$ cat src/rtl/pipe_stall_sequencer.sv
// Pipeline sequencing controller: merges hazard and memory-wait stalls into final stage enables/flushes and owns the PC redirect path.
// Optional build macro PIPE_PERF_CNT_EN adds saturating stall/flush/redirect performance counters.
//
// state        | meaning
// RUN          | pipeline flowing, hazard-unit requests passed through
// FETCH_WAIT   | instruction fetch outstanding, D receives bubbles
// MEM_WAIT     | data access outstanding, whole pipe frozen
// REDIR_HOLD   | branch taken during a fetch wait, target held until the stale response drains
module pipe_stall_sequencer #(
  parameter int XLEN     = 64,
  parameter int MAX_WAIT = 255
) (
  input  logic            clk,
  input  logic            rst,
  input  logic            Stall_F_h,
  input  logic            Stall_D_h,
  input  logic            Flush_D_h,
  input  logic            Flush_E_h,
  input  logic            PCSrc_E,
  input  logic [XLEN-1:0] PCTarget_E,
  input  logic            imem_ready,
  input  logic            dmem_req_M,
  input  logic            dmem_ready,
  output logic            imem_req,
  output logic            En_F,
  output logic            En_D,
  output logic            En_E,
  output logic            En_M,
  output logic            En_W,
  output logic            Flush_D,
  output logic            Flush_E,
  output logic            Flush_M,
  output logic            redirect_valid,
  output logic [XLEN-1:0] redirect_pc,
  output logic            timeout_err,
  output logic [1:0]      state_o
`ifdef PIPE_PERF_CNT_EN
  ,
  output logic [31:0]     perf_stall_cyc,
  output logic [31:0]     perf_flush_cnt,
  output logic [31:0]     perf_redir_cnt
`endif
);

  localparam int CW = (MAX_WAIT < 1) ? 1 : $clog2(MAX_WAIT + 1);
  localparam logic [CW-1:0] LP_MAX = CW'(MAX_WAIT);

  typedef enum logic [1:0] {
    ST_RUN        = 2'b00,
    ST_FETCH_WAIT = 2'b01,
    ST_MEM_WAIT   = 2'b10,
    ST_REDIR_HOLD = 2'b11
  } state_t;

  state_t            r_state, w_state_nxt;
  logic [XLEN-1:0]   r_target, w_target_nxt;
  logic [CW-1:0]     r_wait_cnt, w_wait_cnt_nxt;
  logic              r_timeout, w_timeout_nxt;

  logic w_mem_stall;
  logic w_fetch_stall;

  assign w_mem_stall   = dmem_req_M & ~dmem_ready;
  assign w_fetch_stall = ~imem_ready;

  always_ff @(posedge clk or posedge rst) begin
    if (rst) begin
      r_state    <= ST_RUN;
      r_target   <= '0;
      r_wait_cnt <= '0;
      r_timeout  <= 1'b0;
    end else begin
      r_state    <= w_state_nxt;
      r_target   <= w_target_nxt;
      r_wait_cnt <= w_wait_cnt_nxt;
      r_timeout  <= w_timeout_nxt;
    end
  end

  always_comb begin
    w_state_nxt    = r_state;
    w_target_nxt   = r_target;
    imem_req       = 1'b1;
    En_F           = 1'b0;
    En_D           = 1'b0;
    En_E           = 1'b0;
    En_M           = 1'b0;
    En_W           = 1'b0;
    Flush_D        = 1'b0;
    Flush_E        = 1'b0;
    Flush_M        = 1'b0;
    redirect_valid = 1'b0;
    redirect_pc    = PCTarget_E;

    case (r_state)
      ST_REDIR_HOLD: begin
        redirect_pc = r_target;
        Flush_D     = 1'b1;
        if (!w_mem_stall) begin
          En_D    = 1'b1;
          En_E    = 1'b1;
          En_M    = 1'b1;
          En_W    = 1'b1;
          Flush_E = Flush_E_h;
          if (imem_ready) begin
            En_F           = 1'b1;
            redirect_valid = 1'b1;
            w_state_nxt    = ST_RUN;
          end
        end
      end
      // RUN, FETCH_WAIT and the completing MEM_WAIT cycle obey the same rules.
      default: begin
        if (w_mem_stall) begin
          w_state_nxt = ST_MEM_WAIT;
        end else begin
          En_F           = ~Stall_F_h;
          En_D           = ~Stall_D_h;
          En_E           = 1'b1;
          En_M           = 1'b1;
          En_W           = 1'b1;
          Flush_D        = Flush_D_h;
          Flush_E        = Flush_E_h;
          redirect_valid = PCSrc_E;
          w_state_nxt    = ST_RUN;
          if (w_fetch_stall) begin
            En_F = 1'b0;
            if (PCSrc_E) begin
              En_D           = 1'b1;
              Flush_D        = 1'b1;
              Flush_E        = 1'b1;
              redirect_valid = 1'b0;
              w_target_nxt   = PCTarget_E;
              w_state_nxt    = ST_REDIR_HOLD;
            end else begin
              En_D        = ~Stall_D_h;
              Flush_D     = ~Stall_D_h;
              w_state_nxt = ST_FETCH_WAIT;
            end
          end
        end
      end
    endcase

    if (rst) begin
      imem_req       = 1'b0;
      En_F           = 1'b0;
      En_D           = 1'b0;
      En_E           = 1'b0;
      En_M           = 1'b0;
      En_W           = 1'b0;
      Flush_D        = 1'b0;
      Flush_E        = 1'b0;
      Flush_M        = 1'b0;
      redirect_valid = 1'b0;
      redirect_pc    = '0;
    end
  end

  always_comb begin
    w_wait_cnt_nxt = r_wait_cnt;
    if (w_state_nxt == ST_RUN) begin
      w_wait_cnt_nxt = '0;
    end else if (r_state != ST_RUN && r_wait_cnt != LP_MAX) begin
      w_wait_cnt_nxt = r_wait_cnt + CW'(1);
    end
    w_timeout_nxt = r_timeout | ((r_state != ST_RUN) && (w_wait_cnt_nxt == LP_MAX));
  end

  assign timeout_err = r_timeout & ~rst;
  assign state_o     = rst ? 2'b00 : r_state;

`ifdef PIPE_PERF_CNT_EN
  logic w_any_en_low;
  logic w_any_flush;

  assign w_any_en_low = ~(En_F & En_D & En_E & En_M & En_W);
  assign w_any_flush  = Flush_D | Flush_E | Flush_M;

  always_ff @(posedge clk or posedge rst) begin
    if (rst) begin
      perf_stall_cyc <= '0;
      perf_flush_cnt <= '0;
      perf_redir_cnt <= '0;
    end else begin
      if (w_any_en_low && perf_stall_cyc != '1) perf_stall_cyc <= perf_stall_cyc + 32'd1;
      if (w_any_flush && perf_flush_cnt != '1) perf_flush_cnt <= perf_flush_cnt + 32'd1;
      if (redirect_valid && perf_redir_cnt != '1) perf_redir_cnt <= perf_redir_cnt + 32'd1;
    end
  end
`else
  // No performance counters in this build.
`endif

endmodule
$ cat config.mk
export PLATFORM = ihp-sg13g2
export DESIGN_NAME = pipe_stall_sequencer
export DESIGN_NICKNAME = d
export VERILOG_FILES = /design/src/rtl/pipe_stall_sequencer.sv
export SDC_FILE = /design/constraint.sdc
export NUM_CORES = 1
export LEC_CHECK = 0
export BUFFER_PORTS_ARGS = -buffer_cell sg13g2_buf_2
export CAP_MARGIN = 40
export CORE_AREA = 24 24 148 151
export CTS_CLUSTER_SIZE = 4
export DETAILED_ROUTE_END_ITERATION = 10
export DIE_AREA = 0 0 172 175
export PLACE_DENSITY = 0.86
export SYNTH_ARGS = -nofsm -noshare
export SYNTH_HDL_FRONTEND = slang
export SYNTH_SLANG_ARGS = --single-unit
$ cat constraint.sdc
create_clock -name clk -period 4.2 [get_ports clk]
set_input_delay 0.63 -clock clk [delete_from_list [all_inputs] [get_ports clk]]
set_output_delay 0.63 -clock clk [all_outputs]
set_load 0.01 [all_outputs]
==> run metrics, run 1 <==
Slew Limit Fails=0; vias in the first global route=about 3.8k; Fmax=about 0.42 GHz; worst setup margin=between 1500 and 2000 ps; Post-Syn Area=between 7000 and 8000 sq um; worst hold slack=317 ps; sequential share of power=roughly three fifths; switching power=roughly 0.38 mW; Place WS=1970 ps; period utilisation layout=between 50% and 60%; internal power=about 1.6 mW; switching share of total power=between 15 and 20%; Reg2Reg Setup Slack=around 2400 ps; Critical Path Max Stage Delay=220 ps; Area after DPL=between 8000 and 9000 sq um; design area=approximately 9100 sq um; status=finished with violations; post-synthesis simple-gate area fraction=between 10% and 20%; failing checks=max-fanout violations; largest family of logic cells by synthesized area=simple AND/OR/NAND/NOR gates; most common cell after layout, fill and taps aside=buf_2; worst reg2reg path depth=7; ANT cells=0; actual slew at the worst max-slew pin=slightly below 300 ps; top_reg_cell synth=dfrbpq_1; first-pass GRT wire length=about 26000 um; Critical R2R Launch=r_state[1]; worst hold path cell count=1; Logic pwr share=approximately 15%; total of max-cap violations=0; flops & latches, synth=between 70 and 80; mux contribution to synthesized area=~15%; Hold Buf Count CTS=0; Port Buffers=between 100 and 150; Data arrival, critical path=roughly 1700 ps; antenna violations before repair=0; most used cell, CP=buf_1; vias per cell=roughly 5.9; First DRT Iteration DRCs=between 200 and 300; pin count of the biggest net entering global routing=17; clk_skew=approximately 2.4 ps; H-tree levels=4; post-CTS setup buffer count=0; Core ar.=between 10000 and 15000 sq um; routability cong.=just under 0.6; worst path cell trace=nand2_1, buf_1, buf_1, buf_1, buf_1, nand2_1, a21oi_1, buf_2; Synth top area share=between 40% and 50%; Static Leakage=between 400 and 500 nW; sequential area share after synthesis=slightly below 50%; TritonCTS clock tree=done; Hold Crit Start=r_wait_cnt[1]; initial core utilization=between 50 and 60%; DRC=0; worst hold path endpoint=r_wait_cnt[1]; YS warnings=1; crit path max fanout=8; slowest CP cell=dfrbpq_1; io pins=approximately 150; All-Layer GR Usage=between 7 and 8%; die height=175 um; Num Clock Sinks=75; startpoint types=flip-flop; pins over their fanout limit=1; synth top area cells=dfrbpq_1 49%, mux2_1 15%, nand2_1 13%; grt ovf=0; commonest cells after routing, fill and taps aside=149 x buf_2, 133 x nand2_1, 75 x dfrbpq_1; unrepaired setup endpoints after global routing=no; Via Count=3643; Syn Area/Cell=roughly 17 sq um; Rows=32; area fraction in compound gates after synthesis=under 10%; Worst-path clk slew=30 ps; pwr dens=~220 nW/um^2; post-CTS resize count=0; CTS Root Buffer Type=buf_4; final setup vio count=0; Inserted Clock Buffers=17; Worst Path Required=3570 ps; Clock Power Share=24.3%; Die X=approximately 170 um; final WL=between 15000 and 20000 um; CTS max path bufs=2; drt wl/cell=~28 um; Final Critical Period=approximately 2400 ps; Pwr Total=around 2.0 mW; Clk Latency, worst-skew pair=330 ps; Worst slew margin=roughly nine tenths; post-route ant nets=0; final hold violations=0; NumNets Final=690; Setup TNS=0 ps; share of layout cells above drive strength 1=a little over a quarter; Reg-to-Reg End=r_target[38]; Area Growth Syn to Fin=21.0%; Tap Count=0; CP Class=reg2out; Netlist cell types=27; crit end category=output port; xor/xnor share of the synthesized area=0%; Hold Path Class=reg2reg; synthesized instance count=435; Yosys top cell by area=dfrbpq_1; Peak VDD IR=approximately 3.9 mV; syn_nets=approximately 510; HPWL after detailed placement=roughly 14000 um; die area=roughly 30000 sq um; TritonRoute pass-1 iters=4
==> metrics by stage <==
step | utilization, % | std cells
3_3_place_gp | 57.9 | 597
6_report | 60.7 | 619
2_1_floorplan | - | 435
4_1_cts | 60.7 | 619
3_5_place_dp | 57.9 | 597
5_1_grt | 60.7 | 619
==> worst max-delay path by stage <==
stage / depth (start not counted) / from / endpoint
finish: 8 / r_state[1] / redirect_pc[30]
global route: 8 / r_state[1] / redirect_pc[30]
CTS: 8 / r_state[1] / redirect_pc[30]
detailed placement: 8 / imem_ready / r_target[38]
global placement: 8 / PCSrc_E / r_target[43]
floorplan: 3 / rst / imem_req
==> worst max-delay path: cells and delay by family (launching register included) <==
| family | cells | cell delay, ps |
|---|---|---|
| DFF | 1 | 220 |
| and+or+nand+nor | 2 | 270 |
| AOI/OAI and AO/OA | 1 | 90 |
| buffers and inverters | 5 | 820 |
==> state kept, by name, indices dropped and copies added, names as in the netlist <==
register,cells
r_state,2
r_timeout,1
r_target,64
r_wait_cnt,8
==> per-layer routing <==
layer | wire [um] | GRT usage [%] | vias to the layer above
Metal5 | 1 | 0 | -
Metal4 | 439 | 0 | 2
Metal3 | 7630 | 12.3 | 95
Metal2 | 9420 | 19.6 | 1670
Metal1 | - | - | 1876
==> cell usage after synthesis, types with 2 or more instances <==
library cell,number
nor2b_1,6
nor2b_2,2
buf_16,6
and4_1,2
a221oi_1,2
a21oi_1,71
and3_1,2
mux2_1,64
inv_1,5
dfrbpq_1,75
o21ai_1,2
and2_1,5
buf_2,9
nand2_1,133
buf_4,4
buf_1,18
nor2_1,13
nor3_1,7
==> kinds of logic after synthesis <==
logic type,after synthesis
other,1
muxes,64
AOI/OAI and AO/OA,76
DFF,75
buffers and inverters,43
and+or+nand+nor,176
==> power groups by stage <==
stage / logic [mW] / clock network (mW) / registers (mW)
after floorplan: 0.201 / 0 / 1.19
after global placement: 0.285 / 0 / 1.20
after detailed placement: 0.298 / 0 / 1.20
after CTS: 0.299 / 0.486 / 1.19
after global routing: 0.329 / 0.519 / 1.21
final: 0.297 / 0.479 / 1.19
==> layout make-up <==
type	instances	area, sq um
Fill cell	772	5890
Sequential cell	75	3670
Multi-Input combinational cell	316	3240
Timing Repair Buffer	200	1720
Clock buffer	17	392
Clock inverter	5	27.2
Inverter	5	27.2
Tie cell	1	7.26
(Power assumes the default switching activity.)
==> inputs of run 2 (changes only) <==
--- a/config.mk
+++ b/config.mk
@@ -7,11 +7,11 @@
 export LEC_CHECK = 0
 export BUFFER_PORTS_ARGS = -buffer_cell sg13g2_buf_2
 export CAP_MARGIN = 40
-export CORE_AREA = 24 24 148 151
+export CORE_AREA = 24 24 152 155
 export CTS_CLUSTER_SIZE = 4
 export DETAILED_ROUTE_END_ITERATION = 10
-export DIE_AREA = 0 0 172 175
-export PLACE_DENSITY = 0.86
+export DIE_AREA = 0 0 176 179
+export PLACE_DENSITY = 0.85
 export SYNTH_ARGS = -nofsm -noshare
 export SYNTH_HDL_FRONTEND = slang
 export SYNTH_SLANG_ARGS = --single-unit
==> constraint.sdc (replaced) <==
create_clock -name clk -period 1.9 [get_ports clk]
set_input_delay 0.285 -clock clk [delete_from_list [all_inputs] [get_ports clk]]
set_output_delay 0.285 -clock clk [all_outputs]
set_load 0.01 [all_outputs]
==> run metrics, run 2 (synthesized netlist as in run 1, its figures left out) <==
Final Critical Period=approximately 1700 ps; Critical Path Max Stage Delay=240 ps (was 220 ps); All-Layer GR Usage=7.18% (was 7.80%); CP Class=reg2out (unchanged); CTS Root Buffer Type=buf_4 (unchanged); Hold Path Class=in2reg (was reg2reg); crit path max fanout=8 (unchanged); Port Buffers=149 (unchanged); Buf/Inv on CP=3 (was 5); most common cell after layout, fill and taps aside=buf_2 (unchanged); Worst Path Required=1620 ps (was 3570 ps); Clk Latency, worst-skew pair=330 ps (about the same); final hold violations=0 (unchanged); pin count of the biggest net entering global routing=17 (unchanged); unrepaired setup endpoints after global routing=no (unchanged); # placed instances=606 (was 597); Slew Limit Fails=0 (unchanged); Static Leakage=511 nW (was 430 nW); TritonRoute pass-1 iters=4 (unchanged); period utilisation layout=around nine tenths; io pins=151 (unchanged); Via Count=3543 (was 3643); worst hold path endpoint=r_target[14] (was r_wait_cnt[1]); post-CTS resize count=0 (unchanged); Num Clock Sinks=75 (unchanged); worst path cell trace=nand2_1, buf_1, buf_1, nand2_1, a21oi_1, buf_2 (was nand2_1, buf_1, buf_1, buf_1, buf_1, nand2_1, a21oi_1, buf_2); post-route ant nets=0 (unchanged); Rows=34 (was 32); share of layout cells above drive strength 1=28.2% (was 27.5%); Core ar.=16400 sq um (was 15000 sq um); Pwr Total=4.33 mW (was 1.97 mW); failing checks=max-fanout violations (unchanged); vias per cell=5.64 (was 5.89); Setup TNS=0 ps (unchanged); DRC=0 (unchanged); drt wl/cell=26.7 um (was 28.2 um); die area=31500 sq um (was 30100 sq um); antenna violations before repair=0 (unchanged); commonest cells after routing, fill and taps aside=153 x buf_2, 133 x nand2_1, 75 x dfrbpq_1 (was 149 x buf_2, 133 x nand2_1, 75 x dfrbpq_1); grt ovf=0 (unchanged); DRT Metal2 WL=8840 um (was 9420 um); Worst-path clk slew=30 ps (about the same); clk_skew=1.91 ps (was 2.45 ps); Hold Crit Start=PCTarget_E[14] (was r_wait_cnt[1]); largest register by flop count=r_target (unchanged); routability cong.=0.568 (was 0.595); post-CTS setup buffer count=0 (unchanged); pwr dens=471 nW/um^2 (was 217 nW/um^2); crit end category=output port (unchanged); worst hold slack=154 ps (was 317 ps); ANT cells=0 (unchanged); max FFs per register=64 (unchanged); Die X=176 um (was 172 um); Routed Metal3 length=7580 um (was 7630 um); worst hold path cell count=2 (was 1); HPWL after detailed placement=14000 um (was 14500 um); final std cells w/o fill=628 (was 619); Reg2Reg Setup Slack=540 ps (was 2360 ps); status=finished with violations (unchanged); Critical R2R Launch=r_state[1] (unchanged); total of max-cap violations=0 (unchanged); slowest CP cell=buf_1 (was dfrbpq_1); Metal4 routed WL=359 um (was 439 um); Regs by FF count=r_target: 64 flops, r_wait_cnt: 8 flops, r_state: 2 flops (unchanged); Inserted Clock Buffers=17 (unchanged); initial core utilization=45.8% (was 50.2%); CTS max path bufs=2 (unchanged); actual slew at the worst max-slew pin=293 ps (was 290 ps); final WL=16800 um (was 17500 um); Area Growth Syn to Fin=22.4% (was 21.0%); Tap Count=0 (unchanged); Reg-to-Reg End=r_target[41] (was r_target[38]); H-tree levels=4 (unchanged); worst reg2reg path depth=5 (was 7); final setup vio count=0 (unchanged); TritonCTS clock tree=done (unchanged); Crit path max-delay family=buffers and inverters (unchanged); Fmax=0.577 GHz; Data arrival, critical path=1450 ps (was 1740 ps); Hold Buf Count CTS=0 (unchanged); NumNets Final=699 (was 690); Worst slew margin=88.3% (was 88.4%); startpoint types=flip-flop (unchanged); first-pass GRT wire length=25300 um (was 26300 um); First DRT Iteration DRCs=152 (was 269); Peak VDD IR=8.06 mV (was 3.88 mV); pins over their fanout limit=1 (unchanged); die height=179 um (was 175 um); vias in the first global route=3755 (was 3811)
[run 2: changes by cell type in the layout (fill, tap and decap cells not counted)]
cell	previous run	this run
buf_1	51	54
buf_2	149	153
buf_8	16	18
inv_1	10	9
inv_2	0	1
[run 2: through the flow]
step | area (sq um) | worst slack (ps) | utilization, %
floorplan | 7520 | 452 | -
global placement | 8780 | 535 | 53.5
detailed placement | 8780 | 472 | 53.5
CTS | 9200 | 149 | 56.0
global route | 9200 | 18.8 | 56.0
finish | 9200 | 166 | 56.0
[run 2: final cells by class]
| type | instances | area, sq um |
|---|---|---|
| clock inverter | 5 | 27.2 |
| inverter | 5 | 29.0 |
| fill | 900 | 7210 |
| tie | 1 | 7.26 |
| sequential | 75 | 3670 |
| timing repair buffer | 209 | 1830 |
| clock buffer | 17 | 392 |
| multi-input combinational | 316 | 3240 |
[run 2: per-layer routing]
| metal | vias up | GRT usage, % | share of wire [%] |
|---|---|---|---|
| Metal5 | - | 0 | 0 |
| Metal2 | 1589 | 17.8 | 53 |
| Metal1 | 1891 | - | - |
| Metal4 | 0 | 0.102 | 2.1 |
| Metal3 | 63 | 11.6 | 45 |
[run 2: worst reg2reg max path, stage delays in order, from the launching register on]
cell	delay, ps
dfrbpq_1	210
nand2_1	180
and3_1	290
buf_8	140
buf_1	200
mux2_1	210
[run 2: power by group]
| part | switching, mW | internal, mW |
|---|---|---|
| logic | 0.309 | 0.350 |
| registers | 0.109 | 2.52 |
| clock network | 0.400 | 0.641 |
| total | 0.817 | 3.52 |
[run 2: worst max path at each step]
| stage | startpoint | endpoint | slack (ps) | cells after the start |
|---|---|---|---|---|
| floorplan | rst | r_state[0] | 450 | 3 |
| global placement | PCSrc_E | r_target[39] | 540 | 6 |
| detailed placement | PCSrc_E | r_target[41] | 470 | 6 |
| CTS | r_state[0] | redirect_pc[37] | 150 | 6 |
| global route | r_state[1] | redirect_pc[34] | 20 | 6 |
| finish | r_state[1] | redirect_pc[45] | 170 | 6 |
==> inputs of run 3 (changes only) <==
--- a/config.mk
+++ b/config.mk
@@ -5,13 +5,14 @@
 export SDC_FILE = /design/constraint.sdc
 export NUM_CORES = 1
 export LEC_CHECK = 0
+export ABC_AREA = 1
 export BUFFER_PORTS_ARGS = -buffer_cell sg13g2_buf_2
 export CAP_MARGIN = 40
-export CORE_AREA = 24 24 152 155
+export CORE_AREA = 24 24 162 165
 export CTS_CLUSTER_SIZE = 4
 export DETAILED_ROUTE_END_ITERATION = 10
-export DIE_AREA = 0 0 176 179
-export PLACE_DENSITY = 0.85
+export DIE_AREA = 0 0 186 189
+export PLACE_DENSITY = 0.75
 export SYNTH_ARGS = -nofsm -noshare
 export SYNTH_HDL_FRONTEND = slang
 export SYNTH_SLANG_ARGS = --single-unit
==> run metrics, run 3 <==
Final Critical Period=1700 ps (was 1730 ps); switching power=0.848 mW (was 0.817 mW); Worst Path Required=1620 ps (about the same); period utilisation layout=89.5% (was 91.3%); pwr dens=447 nW/um^2 (was 471 nW/um^2); CTS Root Buffer Type=buf_4 (unchanged); synthesized instance count=523 (was 435); Port Buffers=149 (unchanged); final setup vio count=0 (unchanged); die area=35200 sq um (was 31500 sq um); worst hold path cell count=3 (was 2); final hold violations=0 (unchanged); pins over their fanout limit=1 (unchanged); routability cong.=0.561 (was 0.568); Inserted Clock Buffers=17 (unchanged); Syn Area/Cell=14.2 sq um (was 17.3 sq um); Worst-path clk slew=30 ps (about the same); post-route ant nets=0 (unchanged); startpoint types=flip-flop (unchanged); CTS max path bufs=2 (unchanged); Clk Latency, worst-skew pair=340 ps (was 330 ps); total of max-cap violations=0 (unchanged); Worst slew margin=91.7% (was 88.3%); YS warnings=1 (unchanged); actual slew at the worst max-slew pin=209 ps (was 293 ps); Hold Path Class=in2reg (unchanged); ANT cells=0 (unchanged); unrepaired setup endpoints after global routing=no (unchanged); Slew Limit Fails=0 (unchanged); HPWL after detailed placement=14000 um (about the same); Via Count=3917 (was 3543); internal power=3.35 mW (was 3.52 mW); io pins=151 (unchanged); final WL=16700 um (was 16800 um); Logic pwr share=14.6% (was 15.2%); Yosys top cell by area=dfrbpq_1 (unchanged); first-pass GRT wire length=25700 um (was 25300 um); switching share of total power=20.2% (was 18.9%); First DRT Iteration DRCs=119 (was 152); grt ovf=0 (unchanged); commonest cells after routing, fill and taps aside=156 x buf_2, 103 x o21ai_1, 95 x a21oi_1 (was 153 x buf_2, 133 x nand2_1, 75 x dfrbpq_1); die height=189 um (was 179 um); pin count of the biggest net entering global routing=17 (unchanged); Clock Power Share=25.1% (was 24.0%); synth top area cells=dfrbpq_1 50%, o21ai_1 13%, a21oi_1 12% (was dfrbpq_1 49%, mux2_1 15%, nand2_1 13%); Netlist cell types=23 (was 27); Fmax=0.588 GHz (was 0.577 GHz); most common cell after layout, fill and taps aside=buf_2 (unchanged); H-tree levels=4 (unchanged); Static Leakage=635 nW (was 511 nW); Crit path depth=8 (was 6); commonest cells in the netlist=103 x o21ai_1, 95 x a21oi_1, 81 x inv_1 (was 133 x nand2_1, 75 x dfrbpq_1, 71 x a21oi_1); Peak VDD IR=6.05 mV (was 8.06 mV); clk_skew=4.02 ps (was 1.91 ps); largest register by flop count=r_target (unchanged); Post-Syn Area=7410 sq um (was 7510 sq um); crit end category=output port (unchanged); sequential area share after synthesis=49.6% (was 48.9%); Core ar.=18700 sq um (was 16400 sq um); Setup TNS=0 ps (unchanged); most common cell in the netlist=o21ai_1 (was nand2_1); TritonCTS clock tree=done (unchanged); initial core utilization=39.5% (was 45.8%); most used cell, CP=buf_2; vias in the first global route=4009 (was 3755); syn_nets=597 (was 509); DRT Metal2 WL=8890 um (was 8840 um); Synth top area share=49.6% (was 48.9%); Area Growth Syn to Fin=26.5% (was 22.4%); Metal4 routed WL=199 um (was 359 um); share of layout cells above drive strength 1=26.8% (was 28.2%); DRC=0 (unchanged); Buf/Inv on CP=5 (was 3); Crit path max-delay family=buffers and inverters (unchanged); slowest CP cell=dfrbpq_1 (was buf_1); Top Metal Used=Metal5 (was Metal4); drt wl/cell=22.8 um (was 26.7 um); post-CTS resize count=0 (unchanged); Regs by FF count=r_target: 64 flops, r_wait_cnt: 8 flops, r_state: 2 flops (unchanged); post-CTS setup buffer count=0 (unchanged); Tap Count=0 (unchanged); max FFs per register=64 (unchanged); All-Layer GR Usage=6.34% (was 7.18%); NumNets Final=805 (was 699); Critical Path Max Stage Delay=200 ps (was 240 ps); Rows=36 (was 34); failing checks=max-fanout violations (unchanged); antenna violations before repair=0 (unchanged); Die X=186 um (was 176 um); worst path cell trace=nand2_1, inv_2, buf_2, buf_1, buf_2, o21ai_1, a21oi_1, buf_2 (was nand2_1, buf_1, buf_1, nand2_1, a21oi_1, buf_2); TritonRoute pass-1 iters=4 (unchanged); sequential share of power=60.2% (was 60.8%); worst reg2reg path depth=9 (was 5); vias per cell=5.34 (was 5.64); Routed Metal3 length=7650 um (was 7580 um); top_reg_cell synth=dfrbpq_1 (unchanged); status=finished with violations (unchanged); crit path max fanout=8 (unchanged); CP Class=reg2out (unchanged); Num Clock Sinks=75 (unchanged); Hold Buf Count CTS=0 (unchanged); Pwr Total=4.19 mW (was 4.33 mW); Data arrival, critical path=1420 ps (was 1450 ps); flops & latches, synth=75 (unchanged)
## run 3: changes by cell type after synthesis, sizes merged, moves of 3 or more
cell,before,now
a21oi,71,95
nor2b,8,5
nor3,8,4
nand2,133,54
inv,5,84
nand3,1,6
nor2,13,46
nand4,0,3
mux2,64,0
o21ai,2,103
and2,5,0
nand2b,1,4
## run 3: worst paths after layout
| path | from | endpoint | slack, ps |
|---|---|---|---|
| setup / recovery | r_state[0] | redirect_pc[54] | 200 |
| hold / removal | PCTarget_E[60] | r_target[60] | 140 |
| setup reg to reg | r_state[0] | r_target[30] | 720 |
| hold reg to reg | r_target[5] | r_target[5] | 290 |
| max in group asynchronous | rst | r_target[3] | 990 |
| min in group asynchronous | rst | r_target[24] | 610 |
## run 3: area by class of cell
class                           count  area [sq um]
Multi-Input combinational cell    323          2840
Timing Repair Buffer              229          1960
Sequential cell                    75          3670
Clock buffer                       17           392
Clock inverter                      5          27.2
Tie cell                            1          7.26
Inverter                           84           466
Fill cell                        1128          9370
## run 3: logic make-up (layout without fill, tap and decap cells)
logic type / Yosys count / count (layout) / synth area share (%)
AND/OR/NAND/NOR: 124 / 124 / 14.0
buffers and inverters: 124 / 335 / 11.9
flip-flops: 75 / 75 / 49.6
other: 1 / 1 / 0.0979
AO/OA/AOI/OAI: 199 / 199 / 24.4
## run 3: power groups by stage
stage / Clock, mW / Combinational [mW] / Sequential (mW)
2_1_floorplan: 0 / 0.370 / 2.52
3_3_place_gp: 0 / 0.599 / 2.54
3_5_place_dp: 0 / 0.620 / 2.55
4_1_cts: 1.08 / 0.623 / 2.53
5_1_grt: 1.13 / 0.698 / 2.54
6_report: 1.05 / 0.613 / 2.53
## run 3: metrics by stage
step	cells	setup WS (ps)	hold WS, ps	instance area, sq um	utilization [%]
after global routing	734	14.5	95.2	9370	50.0
after floorplan	523	266	266	7410	-
after detailed placement	712	390	286	8950	47.8
final	734	199	137	9370	50.0
after global placement	712	471	280	8950	47.8
after CTS	734	123	123	9370	50.0
## run 3: worst register-to-register path, delay by kind of cell (launching register included)
kind	cells	stage delay (ps)
simple gates	4	260
flops	1	200
compound gates	1	50
buf+inv	4	530
## run 3: metal layers
layer	GRT usage [%]	vias to the layer above
Metal5	0	-
Metal3	10.4	49
Metal2	15.4	1700
Metal4	0	2
Metal1	-	2166
